This design was run with a modified .lib file in place of the original IHP SG13G2 PDK's. Gate delays, capacitances and power were changed (see the excerpt below), so these are not the results of the original IHP SG13G2. The PDK's .lef, .gds and wire RC files are unchanged.

===== config.mk =====
export PLATFORM = ihp-sg13g2
export DESIGN_NAME = pn_token_encoder
export DESIGN_NICKNAME = d
export VERILOG_FILES = /design/src/rtl/pn_pkg.sv /design/src/rtl/pn_char_decode.sv /design/src/rtl/pn_token_encoder.sv
export SDC_FILE = /design/constraint.sdc
export NUM_CORES = 1
export LEC_CHECK = 0
export BUFFER_PORTS_ARGS = -buffer_cell sg13g2_buf_2
export CORE_ASPECT_RATIO = 1.2
export CORE_MARGIN = 20
export CORE_UTILIZATION = 35
export CTS_CLUSTER_DIAMETER = 40
export CTS_CLUSTER_SIZE = 5
export DETAILED_ROUTE_END_ITERATION = 10
export LIB_FILES = /design/modified/sg13g2_stdcell_typ_1p20V_25C.lib
export PLACE_DENSITY = 0.57
export SYNTH_ARGS = -nofsm -noshare
export SYNTH_HDL_FRONTEND = slang
export SYNTH_SLANG_ARGS = --single-unit

===== constraint.sdc =====
create_clock -name clk -period 1.5 [get_ports clk]
set_input_delay 0.225 -clock clk [delete_from_list [all_inputs] [get_ports clk]]
set_output_delay 0.225 -clock clk [all_outputs]
set_load 0.05 [all_outputs]

===== src/rtl/pn_pkg.sv =====
// pn_pkg: shared constants and types for the PN token encoder and its decoder
package pn_pkg;
  localparam int         MAX_TOK   = 12;
  localparam logic [7:0] TERM_CHAR = 8'h3B;
  localparam logic [7:0] CH_SPACE  = 8'h20;
  localparam logic [7:0] CH_ZERO   = 8'h30;
  localparam logic [7:0] CH_SEVEN  = 8'h37;
  localparam logic [7:0] CH_PLUS   = 8'h2B;
  localparam logic [7:0] CH_MINUS  = 8'h2D;
  localparam logic [7:0] CH_STAR   = 8'h2A;
  localparam logic [7:0] CH_BAR    = 8'h7C;
  localparam logic [2:0] OP_ADD = 3'd0;
  localparam logic [2:0] OP_SUB = 3'd1;
  localparam logic [2:0] OP_MUL = 3'd2;
  localparam logic [2:0] OP_ABS = 3'd3;
  localparam logic [1:0] MODE_0 = 2'd0;
  localparam logic [1:0] MODE_1 = 2'd1;
  localparam logic [1:0] MODE_2 = 2'd2;
  localparam logic [1:0] MODE_3 = 2'd3;
  typedef struct packed {
    logic       op;
    logic [2:0] val;
  } tok_t;
  typedef enum logic [2:0] {S_IDLE, S_COLLECT, S_DROP, S_CHECK, S_SEND, S_WAIT} state_t;
endpackage


===== src/rtl/pn_char_decode.sv =====
// pn_char_decode: classifies one ASCII character into token/terminator/space/illegal
module pn_char_decode
  import pn_pkg::*;
(
  input  logic [7:0] ch_data,
  output logic       is_tok,
  output logic       is_term,
  output logic       is_space,
  output logic       is_illegal,
  output logic       op,
  output logic [2:0] val
);
  logic is_dig, is_opr;
  // digits carry their value in the low bits; operators map to their op code
  always_comb begin
    is_dig     = ch_data >= CH_ZERO && ch_data <= CH_SEVEN;
    is_opr     = ch_data == CH_PLUS || ch_data == CH_MINUS || ch_data == CH_STAR || ch_data == CH_BAR;
    is_space   = ch_data == CH_SPACE;
    is_term    = ch_data == TERM_CHAR;
    is_tok     = is_dig || is_opr;
    is_illegal = !(is_tok || is_space || is_term);
    op         = is_opr;
    val        = is_dig ? ch_data[2:0] :
                 ch_data == CH_MINUS ? OP_SUB :
                 ch_data == CH_STAR  ? OP_MUL :
                 ch_data == CH_BAR   ? OP_ABS : OP_ADD;
  end
endmodule


===== src/rtl/pn_token_encoder.sv =====
// pn_token_encoder: buffers a character frame, validates it and replays it as a PN burst
module pn_token_encoder
  import pn_pkg::*;
(
  input  logic       clk,
  input  logic       rst_n,
  input  logic       ch_valid,
  input  logic [7:0] ch_data,
  input  logic [1:0] frame_mode,
  output logic       ch_ready,
  output logic [1:0] mode,
  output logic       operator,
  output logic [2:0] in,
  output logic       in_valid,
  input  logic       pn_out_valid,
  output logic       frame_done,
  output logic       err
);
  state_t     state_q, state_d;
  tok_t       tok_buf_q [MAX_TOK];
  tok_t       tok_buf_d [MAX_TOK];
  tok_t       tok;
  logic [3:0] tok_cnt_q, tok_cnt_d, opr_cnt_q, opr_cnt_d, rd_ptr_q, rd_ptr_d;
  logic [3:0] res_cnt_q, res_cnt_d, exp_q, exp_d;
  logic [1:0] mode_reg_q, mode_reg_d;
  logic [2:0] in_q, in_d;
  logic       ch_ready_q, ch_ready_d, operator_q, operator_d, in_valid_q, in_valid_d;
  logic       frame_done_q, frame_done_d, err_q, err_d;
  logic       is_tok, is_term, is_space, is_illegal, dec_op, acc, pass;
  logic [2:0] dec_val;

  pn_char_decode u_dec (
    .ch_data    (ch_data),
    .is_tok     (is_tok),
    .is_term    (is_term),
    .is_space   (is_space),
    .is_illegal (is_illegal),
    .op         (dec_op),
    .val        (dec_val)
  );

  assign tok  = {dec_op, dec_val};
  assign acc  = ch_valid && ch_ready_q;
  // modes 0/1 need whole groups of three; modes 2/3 need operands = operators + 1
  assign pass = (mode_reg_q >= MODE_2) ? ({opr_cnt_q, 1'b1} == {1'b0, tok_cnt_q})
                                       : (tok_cnt_q inside {4'd3, 4'd6, 4'd9, 4'd12});

  // next-state, buffer writes and registered output values
  always_comb begin
    state_d      = state_q;
    tok_buf_d    = tok_buf_q;
    tok_cnt_d    = tok_cnt_q;
    opr_cnt_d    = opr_cnt_q;
    rd_ptr_d     = rd_ptr_q;
    res_cnt_d    = res_cnt_q;
    exp_d        = exp_q;
    mode_reg_d   = mode_reg_q;
    operator_d   = 1'b0;
    in_d         = 3'd0;
    in_valid_d   = 1'b0;
    frame_done_d = 1'b0;
    err_d        = 1'b0;
    case (state_q)
      S_IDLE: if (acc) begin
        if (is_tok) begin
          mode_reg_d   = frame_mode;
          tok_buf_d[0] = tok;
          tok_cnt_d    = 4'd1;
          opr_cnt_d    = {3'd0, dec_op};
          state_d      = S_COLLECT;
        end else if (is_term) err_d = 1'b1;
        else if (!is_space) state_d = S_DROP;
      end
      S_COLLECT: if (acc) begin
        if (is_tok && tok_cnt_q != 4'(MAX_TOK)) begin
          tok_buf_d[tok_cnt_q] = tok;
          tok_cnt_d            = tok_cnt_q + 4'd1;
          opr_cnt_d            = opr_cnt_q + {3'd0, dec_op};
        end else if (is_tok || is_illegal) state_d = S_DROP;
        else if (is_term) state_d = S_CHECK;
      end
      S_DROP: if (acc && is_term) begin
        err_d   = 1'b1;
        state_d = S_IDLE;
      end
      S_CHECK: if (pass) begin
        {operator_d, in_d} = tok_buf_q[0];
        in_valid_d         = 1'b1;
        rd_ptr_d           = 4'd1;
        res_cnt_d          = 4'd0;
        exp_d              = (mode_reg_q >= MODE_2) ? 4'd1 : tok_cnt_q / 4'd3;
        state_d            = S_SEND;
      end else begin
        err_d     = 1'b1;
        tok_cnt_d = 4'd0;
        state_d   = S_IDLE;
      end
      S_SEND: if (rd_ptr_q < tok_cnt_q) begin
        {operator_d, in_d} = tok_buf_q[rd_ptr_q];
        in_valid_d         = 1'b1;
        rd_ptr_d           = rd_ptr_q + 4'd1;
      end else state_d = S_WAIT;
      S_WAIT: if (pn_out_valid) begin
        res_cnt_d = res_cnt_q + 4'd1;
        if (res_cnt_q + 4'd1 == exp_q) begin
          frame_done_d = 1'b1;
          state_d      = S_IDLE;
        end
      end
      default: state_d = S_IDLE;
    endcase
    ch_ready_d = (state_d inside {S_IDLE, S_COLLECT, S_DROP}) && !frame_done_d;
  end

  // state and output registers, cleared immediately by reset
  always_ff @(posedge clk or negedge rst_n) begin
    if (!rst_n) begin
      state_q      <= S_IDLE;
      tok_buf_q    <= '{default: '0};
      tok_cnt_q    <= '0;
      opr_cnt_q    <= '0;
      rd_ptr_q     <= '0;
      res_cnt_q    <= '0;
      exp_q        <= '0;
      mode_reg_q   <= '0;
      ch_ready_q   <= 1'b0;
      operator_q   <= 1'b0;
      in_q         <= '0;
      in_valid_q   <= 1'b0;
      frame_done_q <= 1'b0;
      err_q        <= 1'b0;
    end else begin
      state_q      <= state_d;
      tok_buf_q    <= tok_buf_d;
      tok_cnt_q    <= tok_cnt_d;
      opr_cnt_q    <= opr_cnt_d;
      rd_ptr_q     <= rd_ptr_d;
      res_cnt_q    <= res_cnt_d;
      exp_q        <= exp_d;
      mode_reg_q   <= mode_reg_d;
      ch_ready_q   <= ch_ready_d;
      operator_q   <= operator_d;
      in_q         <= in_d;
      in_valid_q   <= in_valid_d;
      frame_done_q <= frame_done_d;
      err_q        <= err_d;
    end
  end

  assign ch_ready   = ch_ready_q;
  assign mode       = mode_reg_q;
  assign operator   = operator_q;
  assign in         = in_q;
  assign in_valid   = in_valid_q;
  assign frame_done = frame_done_q;
  assign err        = err_q;
endmodule

===== ihp-sg13g2_excerpts/config.mk =====
# From ihp-sg13g2/config.mk (excerpt)
# A value set with ?= is a default, which the design's own settings replace.
export DONT_USE_CELLS += \
sg13g2_lgcp_1 \
sg13g2_sighold \
sg13g2_slgcp_1 \
sg13g2_dfrbp_2
export MIN_ROUTING_LAYER    ?= Metal2
export MAX_ROUTING_LAYER    ?= Metal5

===== ihp-sg13g2_excerpts/tech.lef =====
# From ihp-sg13g2/lef/sg13g2_tech.lef (excerpt)
LAYER Metal2
  TYPE ROUTING ;
  DIRECTION VERTICAL ;
  PITCH 0.48 ;
  WIDTH 0.20 ;
END Metal2
LAYER Metal3
  TYPE ROUTING ;
  DIRECTION HORIZONTAL ;
  PITCH 0.42 ;
  WIDTH 0.20 ;
END Metal3
LAYER Metal4
  TYPE ROUTING ;
  DIRECTION VERTICAL ;
  PITCH 0.48 ;
  WIDTH 0.20 ;
END Metal4
LAYER Metal5
  TYPE ROUTING ;
  DIRECTION HORIZONTAL ;
  PITCH 0.42 ;
  WIDTH 0.20 ;
END Metal5
# From ihp-sg13g2/lef/sg13g2_stdcell.lef (excerpt)
SITE CoreSite
  CLASS CORE ;
  SIZE 0.48 BY 3.78 ;
END CoreSite

===== ihp-sg13g2_excerpts/setRC.tcl =====
# From ihp-sg13g2/setRC.tcl (excerpt)
# Resistance in kohm and capacitance in pF, per um of wire. Final timing uses extracted values instead.
set_layer_rc -layer Metal2 -resistance 2.53519E-03 -capacitance 1.69121E-04
set_layer_rc -layer Metal3 -resistance 1.54329E-03 -capacitance 1.82832E-04
set_layer_rc -layer Metal4 -resistance 6.31424E-04 -capacitance 1.66454E-04
set_layer_rc -layer Metal5 -resistance 6.84051E-04 -capacitance 8.57431E-05
set_wire_rc -signal -resistance 2.07259E-03 -capacitance 1.73072E-04
set_wire_rc -clock -resistance 2.48603E-03 -capacitance 1.44812E-04

===== ihp-sg13g2_excerpts/modified/cells.lib =====
/* modified .lib: these are not the original PDK's values */
/* An excerpt, not the whole library; the values are the modified ones that the flow read. It holds,
   for a selection of cell families, the type with the most total area after synthesis of run 1. It
   also covers part of the worst setup path after layout of run 1. Delay tables are given for some
   arcs of that path, cut to the rows and columns near its slews and loads. Of an arc's conditions,
   only those that set its delay on the path are kept. The other tables are samples, cut to their
   first index points. Other cells, attributes and tables are omitted. */
/* /design/modified/sg13g2_stdcell_typ_1p20V_25C.lib (modified) */
library (sg13g2_stdcell_typ_1p20V_25C) {
  delay_model : table_lookup;
  capacitive_load_unit (1,pf);
  leakage_power_unit : "1pW";
  time_unit : "1ns";
  voltage_unit : "1V";
  input_threshold_pct_fall : 50;
  input_threshold_pct_rise : 50;
  nom_voltage : 1.2;
  output_threshold_pct_fall : 50;
  output_threshold_pct_rise : 50;
  slew_lower_threshold_pct_fall : 20;
  slew_lower_threshold_pct_rise : 20;
  slew_upper_threshold_pct_fall : 80;
  slew_upper_threshold_pct_rise : 80;
  power_lut_template (POWER_7x7ds1) {
    variable_1 : input_transition_time;
    variable_2 : total_output_net_capacitance;
  }
  lu_table_template (TIMING_DELAY_7x7ds1) {
    variable_1 : input_net_transition;
    variable_2 : total_output_net_capacitance;
  }
  power_lut_template (passive_POWER_7x1ds1) {
    variable_1 : input_transition_time;
  }
  cell (sg13g2_a21o_1) {
    area : 12.7008;
    cell_leakage_power : 129.803;
    pin (X) {
      direction : "output";
      function : "((A1*A2)+B1)";
      timing () {
        related_pin : "A2";
        timing_sense : positive_unate;
        timing_type : combinational;
        when : "!B1";
        cell_fall (TIMING_DELAY_7x7ds1) {
          index_1 ("0.0186, 0.0966");
          index_2 ("0.001, 0.0234");
          values ( \
            "0.109603, 0.179886", \
            "0.143666, 0.214667" \
          );
        }
      }
    }
    pin (A1) {
      direction : "input";
      capacitance : 0.0026904;
    }
    pin (A2) {
      direction : "input";
      capacitance : 0.00277927;
    }
    pin (B1) {
      direction : "input";
      capacitance : 0.00260531;
    }
  }
  cell (sg13g2_and2_1) {
    area : 9.072;
    cell_leakage_power : 97.7031;
    pin (X) {
      direction : "output";
      function : "(A*B)";
      timing () {
        related_pin : "A";
        timing_sense : positive_unate;
        timing_type : combinational;
        cell_rise (TIMING_DELAY_7x7ds1) {
          index_1 ("0.0186, 0.0966");
          index_2 ("0.001, 0.0234, 0.039");
          values ( \
            "0.0543639, 0.110767, 0.146604", \
            "0.0807595, 0.137961, 0.173735" \
          );
        }
      }
    }
    pin (A) {
      direction : "input";
      capacitance : 0.00282224;
    }
    pin (B) {
      direction : "input";
      capacitance : 0.00281509;
    }
  }
  cell (sg13g2_buf_1) {
    area : 7.2576;
    cell_leakage_power : 134.587;
    pin (X) {
      direction : "output";
      function : "A";
      timing () {
        related_pin : "A";
        timing_sense : positive_unate;
        timing_type : combinational;
        cell_fall (TIMING_DELAY_7x7ds1) {
          index_1 ("0.0186, 0.0966");
          index_2 ("0.001, 0.0234, 0.039, 0.0648");
          values ( \
            "0.0500634, 0.102496, 0.135635, 0.19016", \
            "0.0812072, 0.135029, 0.168231, 0.222799" \
          );
        }
      }
    }
    pin (A) {
      direction : "input";
      capacitance : 0.00230866;
    }
  }
  cell (sg13g2_dfrbpq_1) {
    area : 48.9888;
    cell_leakage_power : 740.248;
    pin (Q) {
      direction : "output";
      function : "IQ";
      timing () {
        related_pin : "CLK";
        timing_sense : non_unate;
        timing_type : rising_edge;
        cell_fall (TIMING_DELAY_7x7ds1) {
          index_1 ("0.0186, 0.0966");
          index_2 ("0.0234, 0.039");
          values ( \
            "0.175659, 0.204734", \
            "0.207357, 0.236547" \
          );
        }
      }
    }
    pin (CLK) {
      direction : "input";
      capacitance : 0.00329592;
      internal_power () {
        rise_power (passive_POWER_7x1ds1) {
          index_1 ("0.0186, 0.0966");
          values ( \
            "0.0144713, 0.0139653" \
          );
        }
      }
    }
    pin (D) {
      direction : "input";
      capacitance : 0.00168935;
    }
    pin (RESET_B) {
      direction : "input";
      capacitance : 0.00605313;
    }
    ff (IQ,IQN) {
      clear : "RESET_B'";
      clocked_on : "CLK";
      next_state : "D";
    }
  }
  cell (sg13g2_inv_1) {
    area : 5.4432;
    cell_leakage_power : 44.7323;
    pin (Y) {
      direction : "output";
      function : "!(A)";
      timing () {
        related_pin : "A";
        timing_sense : negative_unate;
        timing_type : combinational;
        cell_rise (TIMING_DELAY_7x7ds1) {
          index_1 ("0.0186, 0.0966, 0.174");
          index_2 ("0.001, 0.0234, 0.039");
          values ( \
            "0.0226212, 0.0933866, 0.140951", \
            "0.0438167, 0.140117, 0.189576", \
            "0.0544052, 0.177133, 0.232361" \
          );
        }
      }
    }
    pin (A) {
      direction : "input";
      capacitance : 0.00306817;
    }
  }
  cell (sg13g2_mux2_1) {
    area : 18.144;
    cell_leakage_power : 184.754;
    pin (X) {
      direction : "output";
      function : "(!S*A0)+(S*A1)";
      timing () {
        related_pin : "A0";
        timing_sense : positive_unate;
        timing_type : combinational;
        cell_rise (TIMING_DELAY_7x7ds1) {
          index_1 ("0.0186, 0.0966, 0.174");
          index_2 ("0.001, 0.0234, 0.039");
          values ( \
            "0.0692086, 0.131073, 0.169959", \
            "0.100319, 0.162475, 0.201445", \
            "0.121489, 0.184428, 0.223523" \
          );
        }
      }
      internal_power () {
        related_pin : "S";
        rise_power (POWER_7x7ds1) {
          index_1 ("0.0186, 0.0966");
          index_2 ("0.001, 0.0234");
          values ( \
            "0.0133429, 0.0139023", \
            "0.0132086, 0.0137397" \
          );
        }
      }
    }
    pin (A0) {
      direction : "input";
      capacitance : 0.00380935;
    }
    pin (A1) {
      direction : "input";
      capacitance : 0.00395192;
    }
    pin (S) {
      direction : "input";
      capacitance : 0.00691892;
    }
  }
  cell (sg13g2_nand2_1) {
    area : 7.2576;
    cell_leakage_power : 56.8719;
    pin (Y) {
      direction : "output";
      function : "!(A*B)";
    }
    pin (A) {
      direction : "input";
      capacitance : 0.00300137;
    }
    pin (B) {
      direction : "input";
      capacitance : 0.00309724;
    }
  }
  cell (sg13g2_nand2b_1) {
    area : 9.072;
    pin (Y) {
      direction : "output";
      function : "!(!A_N*B)";
      timing () {
        related_pin : "A_N";
        timing_sense : positive_unate;
        timing_type : combinational;
        cell_fall (TIMING_DELAY_7x7ds1) {
          index_1 ("0.0186, 0.0966, 0.174");
          index_2 ("0.001, 0.0234");
          values ( \
            "0.0463612, 0.117428", \
            "0.070195, 0.1417", \
            "0.0849816, 0.156707" \
          );
        }
      }
    }
    pin (A_N) {
      direction : "input";
      capacitance : 0.00233187;
    }
    pin (B) {
      direction : "input";
      capacitance : 0.00314638;
    }
  }
  cell (sg13g2_nor2_1) {
    area : 7.2576;
    cell_leakage_power : 94.5328;
    pin (Y) {
      direction : "output";
      function : "!(A+B)";
      timing () {
        related_pin : "A";
        timing_sense : negative_unate;
        timing_type : combinational;
        cell_rise (TIMING_DELAY_7x7ds1) {
          index_1 ("0.0186, 0.0966");
          index_2 ("0.001, 0.0234, 0.039");
          values ( \
            "0.0482401, 0.198855, 0.3021", \
            "0.0754522, 0.234646, 0.338239" \
          );
        }
      }
    }
    pin (A) {
      direction : "input";
      capacitance : 0.00325353;
    }
    pin (B) {
      direction : "input";
      capacitance : 0.00312339;
    }
  }
  cell (sg13g2_o21ai_1) {
    area : 9.072;
    cell_leakage_power : 179.829;
    pin (Y) {
      direction : "output";
      function : "!((A1+A2)*B1)";
      timing () {
        related_pin : "A1";
        timing_sense : negative_unate;
        timing_type : combinational;
        cell_rise (TIMING_DELAY_7x7ds1) {
          index_1 ("0.0186, 0.0966");
          index_2 ("0.001, 0.0234, 0.039");
          values ( \
            "0.0541416, 0.181138, 0.268097", \
            "0.0772321, 0.207386, 0.294574" \
          );
        }
      }
      internal_power () {
        related_pin : "B1";
        rise_power (POWER_7x7ds1) {
          index_1 ("0.0186, 0.0966");
          index_2 ("0.001, 0.0234");
          values ( \
            "0.00182971, 0.00238457", \
            "0.00166401, 0.00212956" \
          );
        }
      }
    }
    pin (A1) {
      direction : "input";
      capacitance : 0.00424815;
    }
    pin (A2) {
      direction : "input";
      capacitance : 0.00420916;
    }
    pin (B1) {
      direction : "input";
      capacitance : 0.00404413;
    }
  }
  cell (sg13g2_or3_1) {
    area : 12.7008;
    pin (X) {
      direction : "output";
      function : "(A+B+C)";
      timing () {
        related_pin : "B";
        timing_sense : positive_unate;
        timing_type : combinational;
        cell_fall (TIMING_DELAY_7x7ds1) {
          index_1 ("0.0186, 0.0966");
          index_2 ("0.001, 0.0234");
          values ( \
            "0.184474, 0.292455", \
            "0.225032, 0.333399" \
          );
        }
      }
    }
    pin (A) {
      direction : "input";
      capacitance : 0.00298336;
    }
    pin (B) {
      direction : "input";
      capacitance : 0.00290677;
    }
    pin (C) {
      direction : "input";
      capacitance : 0.00276354;
    }
  }
  cell (sg13g2_or4_1) {
    area : 14.5152;
    cell_leakage_power : 167.547;
    pin (X) {
      direction : "output";
      function : "(A+B+C+D)";
      timing () {
        related_pin : "C";
        timing_sense : positive_unate;
        timing_type : combinational;
        cell_fall (TIMING_DELAY_7x7ds1) {
          index_1 ("0.0186, 0.0966, 0.174");
          index_2 ("0.001, 0.0234");
          values ( \
            "0.239383, 0.364143", \
            "0.276286, 0.401966", \
            "0.307053, 0.433963" \
          );
        }
      }
    }
    pin (A) {
      direction : "input";
      capacitance : 0.00297603;
    }
    pin (B) {
      direction : "input";
      capacitance : 0.00287172;
    }
    pin (C) {
      direction : "input";
      capacitance : 0.00283405;
    }
    pin (D) {
      direction : "input";
      capacitance : 0.00273963;
    }
  }
  cell (sg13g2_xor2_1) {
    area : 14.5152;
    cell_leakage_power : 134.916;
    pin (X) {
      direction : "output";
      function : "(A^B)";
      timing () {
        related_pin : "A";
        timing_sense : non_unate;
        timing_type : combinational;
        cell_rise (TIMING_DELAY_7x7ds1) {
          index_1 ("0.0186, 0.0966");
          index_2 ("0.001, 0.0234");
          values ( \
            "0.060488, 0.196387", \
            "0.0899598, 0.23048" \
          );
        }
      }
    }
    pin (A) {
      direction : "input";
      capacitance : 0.00626234;
    }
    pin (B) {
      direction : "input";
      capacitance : 0.00559781;
    }
  }
}

The following results are with the modified .lib, not the original.
=== Cells and area after synthesis of run 1, for the excerpt's cell types ===
{| class="wikitable"
|+ Cells by type
! cell !! count !! total area (µm²)
|-
| dfrbpq_1 || 80 || 3919.1
|-
| mux2_1 || 29 || 526.2
|-
| o21ai_1 || 46 || 417.3
|-
| nand2_1 || 55 || 399.2
|-
| buf_1 || 33 || 239.5
|-
| nand2b_1 || 17 || 154.2
|-
| nor2_1 || 21 || 152.4
|-
| xor2_1 || 8 || 116.1
|-
| a21o_1 || 9 || 114.3
|-
| or4_1 || 7 || 101.6
|-
| and2_1 || 9 || 81.6
|-
| inv_1 || 11 || 59.9
|-
| or3_1 || 1 || 12.7
|-
| types not in the excerpt (23) || 133 || 1770.6
|-
| all cells || 459 || 8064.7
|}

=== Cell delays on the worst setup path of the routed design of run 1 ===
Extracted parasitics: loads include the wires, and delays are computed at the effective capacitance, not at the whole load.

* Path type: register to register
* Clock arrival at the launching flip-flop: 0.2776 ns

{| class="wikitable"
|+ Arcs
! cell !! timing arc !! edges !! input wire delay (ns) !! input slew (ns) !! load capacitance (pF) !! arc delay (ns) !! arrival at the output (ns)
|-
| dfrbpq_1 || CLK to Q || rise to fall || 0.0000 || 0.0267 || 0.0324 || 0.1953 || 0.4729
|-
| or3_1 || B to X || fall to fall || 0.0004 || 0.0879 || 0.0080 || 0.2542 || 0.7275
|-
| buf_1 || A to X || fall to fall || 0.0001 || 0.0685 || 0.0242 || 0.1250 || 0.8526
|-
| nand2b_1 || A_N to Y || fall to fall || 0.0002 || 0.0774 || 0.0129 || 0.1022 || 0.9550
|-
| or4_1 || C to X || fall to fall || 0.0002 || 0.0648 || 0.0106 || 0.3146 || 1.2699
|-
| buf_1 || A to X || fall to fall || 0.0001 || 0.0931 || 0.0230 || 0.1324 || 1.4023
|-
| a21o_1 || A2 to X || fall to fall || 0.0001 || 0.0747 || 0.0040 || 0.1436 || 1.5461
|}

* Data arrival time: 1.5461 ns
* Required time: 1.6780 ns
* Slack: 0.1319 ns

The following results are with the modified .lib, not the original.
==> reports/metrics.cfg, run 1 <==
[yosys]
ys_ff_latch=80
synth.top_cell.area_share=0.486
yosysTopAreaCell=dfrbpq_1
synth_nets=473
synth_area_leaders=dfrbpq_1, mux2_1, mux4_1
synth_area_um2=8070
synthDistinctLibCells=36
yosysSeqAreaShare=0.486
netlist_instances=459
ys_warn_count=1
ys.flop_type=dfrbpq_1
syn_avg_cell_area_um2=17.6

[drt]
drtPass1Iterations=4
wl_per_cell_um=28.3
first_iter_violations=173
ant_nets=0
wirelength_um=15000
vias=3558
drcViolationCount=0
wl_metal3_um=6610
via_per_inst=6.70
routed-wl-metal4_um=521
wirelength_metal2_um=7910

[critical_path]
critPathMaxFanout=7
cp_num_buf_inv=2
worstSetupPathType=reg2reg
cp.arrival_ns=1.55
required_ns=1.68
cpLargestDelayFamily=simple AND/OR/NAND/NOR gates
crit_cells=6
crit_top_cell=buf_1
endpoint_kind=flop
cpPeakStageDelay_ns=0.31
critPathSlowestCell=or4_1
cp-start-kind=flop
reg2reg_depth=6
path_cells=or3_1, buf_1, nand2b_1, or4_1, buf_1, a21o_1

[final_layout]
final_area_um2=9330
mostFrequentLayoutCells=dfrbpq_1, buf_1, nand2_1
drive_gt1_frac=0.130
layout_commonest_cell=dfrbpq_1
layout.nets=547
syn2layout_area_growth_pct=15.7
instances_no_fill=531
finish.utilization=0.415
antenna-diode-count=0

[sta]
final.setup.tns_ns=0
hold_violations=0
maxSlewViolCount=0
post-route-period-util=0.912
grt_setup_unrepaired=false
worst_pin_slew_ns=0.393
drv_fanout=1
slew_headroom=0.843
fmax_mhz=731
period_minus_slack_ns=1.37
hold_ws_ns=0.115
setup_viol=0
skew_ns=0.00383

[clock_tree]
h-tree-depth=4
ctsHoldBuffers=0
cts_setup_buffers=0
cts_tree=done
root_buffer=buf_8
clockBufferDepth=2
clk_pin_slew_ns=0.03
tritoncts.num_buffers=17
clock_latency_ns=0.28
ctsResizeCount=0
cts.sinks=80

[run]
maxCapViolCount=0

[hold_path]
hp-class=in2reg
hold_depth=2

[power_and_ir_drop]
p_sw_mw=0.937
switching_share=0.143
power_density_nw_per_um2=704
clkPwrFrac=0.359
p_leak_nw=1080
p_comb_frac=0.052
peakVddDrop_v=0.0536
p_seq_frac=0.588
p_int_mw=5.63

[run_status]
status=finished, violations left
violations=max-fanout violations

[placed_design]
place_inst=511
post-dp-hpwl_um=11600
gp_congestion=0.484
io_buffers=23
placed_area_um2=8550

[global_routing]
grt_pass1_vias=3621
grt_pass1_wl_um=23800
grt_overflow_total=0
antenna_found_initial=0
grt_start_max_net_pins=17
grt_usage=0.0577

[floorplan]
io_pins=24
core_area_um2=22500
die_w_um=179
die-area_um2=36800
tap_cells=0
die_y_um=206
start_util=0.359
rows=43

-- metal layers --
layer / part of all wire / up-vias / GRT usage
Metal1: - / 1823 / -
Metal2: 0.53 / 1649 / 0.144
Metal5: 0.00047 / - / 0
Metal3: 0.44 / 83 / 0.0917
Metal4: 0.035 / 3 / 0.000981
-- Yosys cell counts, types with 8 or more instances --
cell      number
nor3_1        11
a21o_1         9
nand2_1       55
nand3b_1      11
mux2_1        29
nor2_1        21
and2_1         9
nand3_1        9
mux4_1        12
dfrbpq_1      80
buf_2          9
inv_1         11
a21oi_1       10
nor2b_1       16
nand2b_1      17
buf_1         33
o21ai_1       46
nor4_1         8
a22oi_1        8
xor2_1         8
-- power groups by stage --
stage / registers [mW] / logic [mW] / clock network (mW)
after floorplan: 3.90 / 0.223 / 0
after global placement: 3.90 / 0.341 / 0
after detailed placement: 3.90 / 0.341 / 0
after CTS: 3.87 / 0.343 / 2.40
after global routing: 3.87 / 0.370 / 2.48
final: 3.87 / 0.344 / 2.36
-- path summary, 6_finish.rpt --
path | from | endpoint | slack, ns
max | state_q[1] | tok_buf_q[44] | 0.13
max in group asynchronous | rst_n | exp_q[0] | 0.85
min | frame_mode[0] | mode[0] | 0.12
min reg2reg | tok_buf_q[34] | tok_buf_q[34] | 0.24
min in group asynchronous | rst_n | tok_buf_q[26] | 0.17
max reg2reg | state_q[1] | tok_buf_q[44] | 0.13
-- worst register-to-register path, stage delays in order, from the launching register on --
cell and delay, ns:
dfrbpq_1 0.20, or3_1 0.25, buf_1 0.13, nand2b_1 0.10, or4_1 0.31, buf_1 0.13
a21o_1 0.14
-- through the flow --
step	total power [mW]	setup slack, ns
after floorplan	4.12	0.00616
after global placement	4.24	-0.0975
after detailed placement	4.24	-0.143
after CTS	6.61	0.0569
after global routing	6.72	0.0168
final	6.57	0.132
-- cell families (layout without fill, tap and decap cells) --
logic type / after synthesis / count (layout) / share of synthesized area
buffers and inverters: 55 / 127 / 0.0508
AOI/OAI and AO/OA: 80 / 80 / 0.101
xor gates and xnor gates: 14 / 14 / 0.0252
and+or+nand+nor: 189 / 189 / 0.216
muxes: 41 / 41 / 0.122
DFF: 80 / 80 / 0.486
-- state kept, by name, indices dropped and copies added, names as in the netlist --
register	cells
res_cnt_q	4
state_q	3
frame_done	1
opr_cnt_q	4
rd_ptr_q	4
in	3
in_valid	1
operator	1
exp_q	3
tok_buf_q	48
mode	2
err	1
tok_cnt_q	4
ch_ready	1
-- final cells by class --
class	instances	area, um^2
multi-input combinational	324	3740
timing repair buffer	99	869
sequential	80	3920
clock buffer	17	749
inverter	11	59.9
fill	1401	13100
No activity file was read; power rests on OpenSTA's default activity.
==> inputs of run 2 (changes only) <==
--- a/config.mk
+++ b/config.mk
@@ -15,4 +15,5 @@
 export LIB_FILES = /design/modified/sg13g2_stdcell_typ_1p20V_25C.lib
 export PLACE_DENSITY = 0.57
+export REMOVE_ABC_BUFFERS = 1
 export SYNTH_ARGS = -nofsm -noshare
 export SYNTH_HDL_FRONTEND = slang
==> constraint.sdc (replaced) <==
create_clock -name clk -period 1.5 [get_ports clk]
set_input_delay 0.3 -clock clk [delete_from_list [all_inputs] [get_ports clk]]
set_output_delay 0.3 -clock clk [all_outputs]
set_load 0.05 [all_outputs]
The following results are with the modified .lib, not the original.
==> run 2 against run 1 <==
- the run still ends with max-fanout violations unresolved
- worst hold slack better by 0.075 ns
- critical path type unchanged
- first-iteration DRC count down 0.58%
- largest power group unchanged
- sequential share of layout area down 0.64 points
- final cell count up 3.6%
- flip-flop and latch count unchanged
- combinational power up 4%
- clock power about the same
- highest routed layer is now Metal4
- wire length up 1.9%
- design area up 1.5%
- clock skew up 0.00073 ns
- global-route usage up 0.13 points
==> reports/metrics.cfg, run 2 (same netlist as run 1, synthesis figures left out) <==
[final_layout]
drive_gt1_frac=0.144  ; was 0.130
regArea_um2=3920  ; unchanged
layout_commonest_cell=dfrbpq_1  ; unchanged
multi_input_area_um2=3750  ; was 3740 um^2
syn2layout_area_growth_pct=17.5  ; was 15.7%
antenna-diode-count=0  ; unchanged
regMostFlops=tok_buf_q  ; unchanged
num-fill-cells=1368  ; was 1401
finish.utilization=0.422  ; was 0.415
mostFrequentLayoutCells=dfrbpq_1, buf_1, nand2_1  ; unchanged
largest_reg_flops=48  ; unchanged
layout.nets=566  ; was 547

[global_routing]
antenna_found_initial=0  ; unchanged
grt_usage=0.0590  ; was 0.0577
grt_pass1_wl_um=24500  ; was 23800 um
grt_pass1_vias=3696  ; was 3621
grt_overflow_total=0  ; unchanged
grt_start_max_net_pins=17  ; unchanged

[placed_design]
io_buffers=23  ; unchanged
gp_congestion=0.506  ; was 0.484
place_ws_ns=-0.0852  ; was -0.143 ns
post-dp-hpwl_um=12000  ; was 11600 um

[clock_tree]
clk_pin_slew_ns=0.03  ; about the same
cts_tree=done  ; unchanged
h-tree-depth=4  ; unchanged
cts.sinks=80  ; unchanged
clock_latency_ns=0.28  ; about the same
tritoncts.num_buffers=17  ; unchanged
clockBufferDepth=2  ; unchanged
root_buffer=buf_8  ; unchanged

[sta]
hold_violations=0  ; unchanged
final.setup.worst_slack_ns=0.111  ; was 0.132 ns
grt_setup_unrepaired=false  ; unchanged
hold_ws_ns=0.190  ; was 0.115 ns
drv_fanout=1  ; unchanged
maxSlewViolCount=0  ; unchanged
fmax_mhz=720  ; was 731 MHz
period_minus_slack_ns=1.39  ; was 1.37 ns
post-route-period-util=0.926  ; was 0.912
setup_viol=0  ; unchanged
worst_pin_slew_ns=0.277  ; was 0.393 ns
skew_ns=0.00456  ; was 0.00383 ns
slew_headroom=0.889  ; was 0.843

[drt]
ant_nets=0  ; unchanged
via_per_inst=6.46  ; was 6.70
wl_per_cell_um=27.9  ; was 28.3 um
vias=3551  ; was 3558
first_iter_violations=172  ; was 173
drtPass1Iterations=4  ; unchanged
wirelength_um=15300  ; was 15000 um
drcViolationCount=0  ; unchanged

[floorplan]
tap_cells=0  ; unchanged
core_area_um2=22500  ; unchanged
die_w_um=179  ; unchanged
rows=43  ; unchanged
io_pins=24  ; unchanged
die-area_um2=36800  ; unchanged
die_y_um=206  ; unchanged
start_util=0.359  ; unchanged

[run_status]
violations=max-fanout violations  ; unchanged
status=finished, violations left  ; unchanged

[run]
maxCapViolCount=0  ; unchanged

[power_and_ir_drop]
p_seq_frac=0.586  ; was 0.588
peakVddDrop_v=0.00518  ; was 0.0536 V
switching_share=0.145  ; was 0.143
p_total_mw=6.60  ; was 6.57 mW
p_int_mw=5.64  ; was 5.63 mW
power_density_nw_per_um2=697  ; was 704 nW/um^2
p_comb_frac=0.054  ; was 0.052
clkPwrFrac=0.360  ; was 0.359
p_leak_nw=1070  ; was 1080 nW
p_sw_mw=0.957  ; was 0.937 mW

[critical_path]
r2r_slack_ns=0.11  ; was 0.13 ns
critPathMaxFanout=7  ; unchanged
worstSetupPathType=reg2reg  ; unchanged
endpoint_kind=flop  ; unchanged
required_ns=1.68  ; about the same
cp-start-kind=flop  ; unchanged
cp.arrival_ns=1.57  ; was 1.55 ns

[hold_path]
hp-class=in2reg  ; unchanged

==> run 2: worst max-delay path: stages, from the launching register on <==
cell	delay [ns]
dfrbpq_1	0.18
or3_1	0.27
or4_1	0.32
or4_1	0.28
buf_4	0.11
mux2_1	0.12
==> run 2: power by group through the flow <==
stage | sequential, mW | combinational (mW) | clock (mW)
after global placement | 3.90 | 0.346 | 0
after detailed placement | 3.90 | 0.353 | 0
after global routing | 3.87 | 0.383 | 2.48
after CTS | 3.87 | 0.354 | 2.40
final | 3.87 | 0.357 | 2.37
after floorplan | 3.92 | 0.184 | 0
==> run 2: per-layer routing <==
layer / GRT usage / up-vias / wire [um]
Metal1: - / 1857 / -
Metal2: 0.156 / 1630 / 8560
Metal3: 0.0866 / 64 / 6410
Metal4: 0.00135 / 0 / 367
Metal5: 0 / - / 0
==> run 2: area by class of cell <==
| class | count | share of cell area |
|---|---|---|
| multi-input combinational | 324 | 0.395 |
| sequential | 80 | 0.414 |
| inverter | 11 | 0.00632 |
| timing repair buffer | 118 | 0.106 |
| clock buffer | 17 | 0.0791 |
==> run 2: worst paths after layout <==
check | end | depth (start not counted) | startpoint
setup / recovery | tok_buf_q[35] | 5 | state_q[2]
hold / removal | mode[0] | 2 | frame_mode[0]
setup reg to reg | tok_buf_q[35] | 5 | state_q[2]
hold reg to reg | tok_buf_q[26] | 2 | tok_buf_q[26]
max in group asynchronous | tok_buf_q[39] | 3 | rst_n
min in group asynchronous | state_q[1] | 2 | rst_n
==> run 2: stage by stage <==
| step | cell area, um^2 | TNS (ns) | cells |
|---|---|---|---|
| 3_3_place_gp | 8690 | -0.992 | 531 |
| 3_5_place_dp | 8690 | -1.74 | 531 |
| 2_1_floorplan | 7710 | -5.69 | 415 |
| 5_1_grt | 9480 | 0 | 550 |
| 4_1_cts | 9440 | 0 | 548 |
| 6_report | 9480 | 0 | 550 |
==> run 2: what timing repair did <==
action,4_1_cts,5_1_grt
setup endpoints to repair,0,10
setup buffers,0,2
hold buffers,0,0
resized for setup,0,2
endpoints found under the hold margin,0,0
==> inputs of run 3 (changes only) <==
REMOVE_ABC_BUFFERS = default   (was 1)
SYNTH_HIERARCHICAL = 1   (was default)
The following results are with the modified .lib, not the original.
==> run 3 against run 2 <==
- the flow still finishes with violations (max-fanout violations)
- final cell count shrank 12%
- sequential power grew 5.7%
- maximum frequency grew 3.0%
- utilization shrank 1.0 points
- critical endpoint is now operator
- largest power group unchanged
- highest routed layer is now Metal5
==> reports/metrics.cfg, run 3 <==
[run_status]
status=finished, violations left  ; unchanged
violations=max-fanout violations  ; unchanged

[clock_tree]
cts_setup_buffers=0  ; unchanged
clock_latency_ns=0.28  ; about the same
ctsHoldBuffers=0  ; unchanged
clockBufferDepth=2  ; unchanged
root_buffer=buf_8  ; unchanged
tritoncts.num_buffers=17  ; unchanged
cts.sinks=80  ; unchanged
cts_tree=done  ; unchanged
h-tree-depth=4  ; unchanged
ctsResizeCount=0  ; unchanged
clk_pin_slew_ns=0.03  ; about the same

[critical_path]
endpoint_kind=flop  ; unchanged
crit_start=rd_ptr_q[2]  ; was state_q[2]
required_ns=1.68  ; about the same
critPathMaxFanout=8  ; was 7
r2r_slack_ns=0.15  ; was 0.11 ns
cp.arrival_ns=1.53  ; was 1.57 ns
worstSetupPathType=reg2reg  ; unchanged
cp-start-kind=flop  ; unchanged
worstSetupEndpoint=operator  ; was tok_buf_q[35]
reg2reg_depth=5  ; unchanged
r2r_start=rd_ptr_q[2]  ; was state_q[2]
worst_r2r_endpoint=operator  ; was tok_buf_q[35]

[drt]
ant_nets=0  ; unchanged
drcViolationCount=0  ; unchanged
wl_per_cell_um=29.5  ; was 27.9 um
vias=3248  ; was 3551
drtPass1Iterations=4  ; unchanged
via_per_inst=6.70  ; was 6.46
first_iter_violations=181  ; was 172
wirelength_um=14300  ; was 15300 um

[yosys]
synth.top_cell.area_share=0.491  ; was 0.486
yosysTopAreaCell=dfrbpq_1  ; unchanged
synth_area_leaders=dfrbpq_1, mux2_1, mux4_1  ; unchanged
synthDistinctLibCells=39  ; was 36
ys_ff_latch=80  ; unchanged
netlist_instances=407  ; was 459
yosysSeqAreaShare=0.491  ; was 0.486
ys_warn_count=4  ; was 1
ys.flop_type=dfrbpq_1  ; unchanged
yosysMostFrequentCell=dfrbpq_1  ; unchanged
ys_top_cells_by_count=dfrbpq_1, mux2_1, nand2_1, o21ai_1, nand3_1  ; was dfrbpq_1, nand2_1, o21ai_1, buf_1, mux2_1
syn_avg_cell_area_um2=19.6  ; was 17.6 um^2
synth_nets=421
synth_area_um2=7980  ; was 8070 um^2

[sta]
post-route-period-util=0.899  ; was 0.926
fmax_mhz=741  ; was 720 MHz
worst_pin_slew_ns=0.337  ; was 0.277 ns
drv_fanout=1  ; unchanged
period_minus_slack_ns=1.35  ; was 1.39 ns
final.setup.worst_slack_ns=0.151  ; was 0.111 ns
hold_violations=0  ; unchanged
grt_setup_unrepaired=false  ; unchanged
skew_ns=0.00454  ; was 0.00456 ns
maxSlewViolCount=0  ; unchanged
setup_viol=0  ; unchanged
slew_headroom=0.866  ; was 0.889

[floorplan]
start_util=0.357  ; was 0.359
io_pins=24  ; unchanged
die_y_um=205  ; was 206 um
tap_cells=0  ; unchanged
die-area_um2=36500  ; was 36800 um^2
die_w_um=178  ; was 179 um
core_area_um2=22300  ; was 22500 um^2
rows=43  ; unchanged

[final_layout]
largest_reg_flops=48  ; unchanged
layout_commonest_cell=dfrbpq_1  ; unchanged
mostFrequentLayoutCells=dfrbpq_1, buf_1, mux2_1  ; was dfrbpq_1, buf_1, nand2_1
layout.nets=501  ; was 566
syn2layout_area_growth_pct=15.2  ; was 17.5%
regMostFlops=tok_buf_q  ; unchanged
final_area_um2=9180  ; was 9480 um^2
antenna-diode-count=0  ; unchanged
drive_gt1_frac=0.159  ; was 0.144

[placed_design]
placed_area_um2=8440  ; was 8690 um^2
place_ws_ns=-0.124  ; was -0.0852 ns
gp_congestion=0.458  ; was 0.506
post-dp-hpwl_um=11000  ; was 12000 um
io_buffers=23  ; unchanged

[global_routing]
grt_pass1_wl_um=22900  ; was 24500 um
grt_usage=0.0560  ; was 0.0590
grt_overflow_total=0  ; unchanged
grt_pass1_vias=3436  ; was 3696
antenna_found_initial=0  ; unchanged
grt_start_max_net_pins=17  ; unchanged

[power_and_ir_drop]
power_density_nw_per_um2=827  ; was 697 nW/um^2
p_sw_mw=1.25  ; was 0.957 mW
peakVddDrop_v=0.00839  ; was 0.00518 V
p_leak_nw=1090  ; was 1070 nW
p_seq_frac=0.538  ; was 0.586
p_total_mw=7.60  ; was 6.60 mW
p_int_mw=6.35  ; was 5.64 mW
switching_share=0.164  ; was 0.145
p_comb_frac=0.152  ; was 0.054
clkPwrFrac=0.310  ; was 0.360

[run]
maxCapViolCount=0  ; unchanged

[hold_path]
hp-class=in2reg  ; unchanged

[run 3: worst min-delay path by stage]
stage                     cells past startpoint  slack (ns)        to           from
final                                         3        0.15   mode[1]  frame_mode[1]
after global placement                        2        0.25  exp_q[0]       exp_q[0]
after CTS                                     3        0.14   mode[1]  frame_mode[1]
after floorplan                               2        0.23  exp_q[0]       exp_q[0]
after detailed placement                      2        0.25  exp_q[0]       exp_q[0]
after global routing                          3        0.14   mode[1]  frame_mode[1]
[run 3: power by group through the flow]
stage	combinational, mW	sequential [mW]	clock (mW)
floorplan	1.08	4.04	0
detailed placement	1.15	4.12	0
finish	1.15	4.09	2.36
global route	1.21	4.10	2.47
CTS	1.15	4.09	2.39
global placement	1.14	4.12	0
[run 3: worst max-delay path: stages (launching register included)]
cell and delay, ns:
dfrbpq_1 0.25, inv_1 0.12, a221oi_1 0.32, a21oi_1 0.32
a22oi_1 0.18, nand2_1 0.07
[run 3: kinds of logic (layout without fill, tap and decap cells)]
logic type	Yosys count	count (layout)	share of synthesized area
multiplexers	65	65	0.178
buffers and inverters	55	133	0.0662
AND/OR/NAND/NOR	139	139	0.169
flip-flops	80	80	0.491
AO/OA/AOI/OAI	56	56	0.0741
XOR/XNOR	12	12	0.0218
[run 3: metal layers]
layer	wire length, um	GRT usage	up-vias	share of wire
Metal1	-	-	1684	-
Metal2	8250	0.148	1494	0.58
Metal3	5750	0.0822	68	0.40
Metal4	316	0.00111	2	0.022
Metal5	9	0	-	0.00063
[run 3: per-stage QoR]
step,std cells,hold WS [ns],TNS (ns),util
floorplan,407,0.232,-1.86,-
global placement,468,0.246,-1.65,0.378
detailed placement,468,0.253,-2.40,0.378
CTS,485,0.141,0,0.412
global route,485,0.136,0,0.412
finish,485,0.155,0,0.412
[run 3: final cells by class]
cell class | count | area [um^2]
fill | 1329 | 13100
sequential | 80 | 3920
multi-input combinational | 272 | 3540
timing repair buffer | 98 | 860
clock buffer | 17 | 749
inverter | 18 | 116
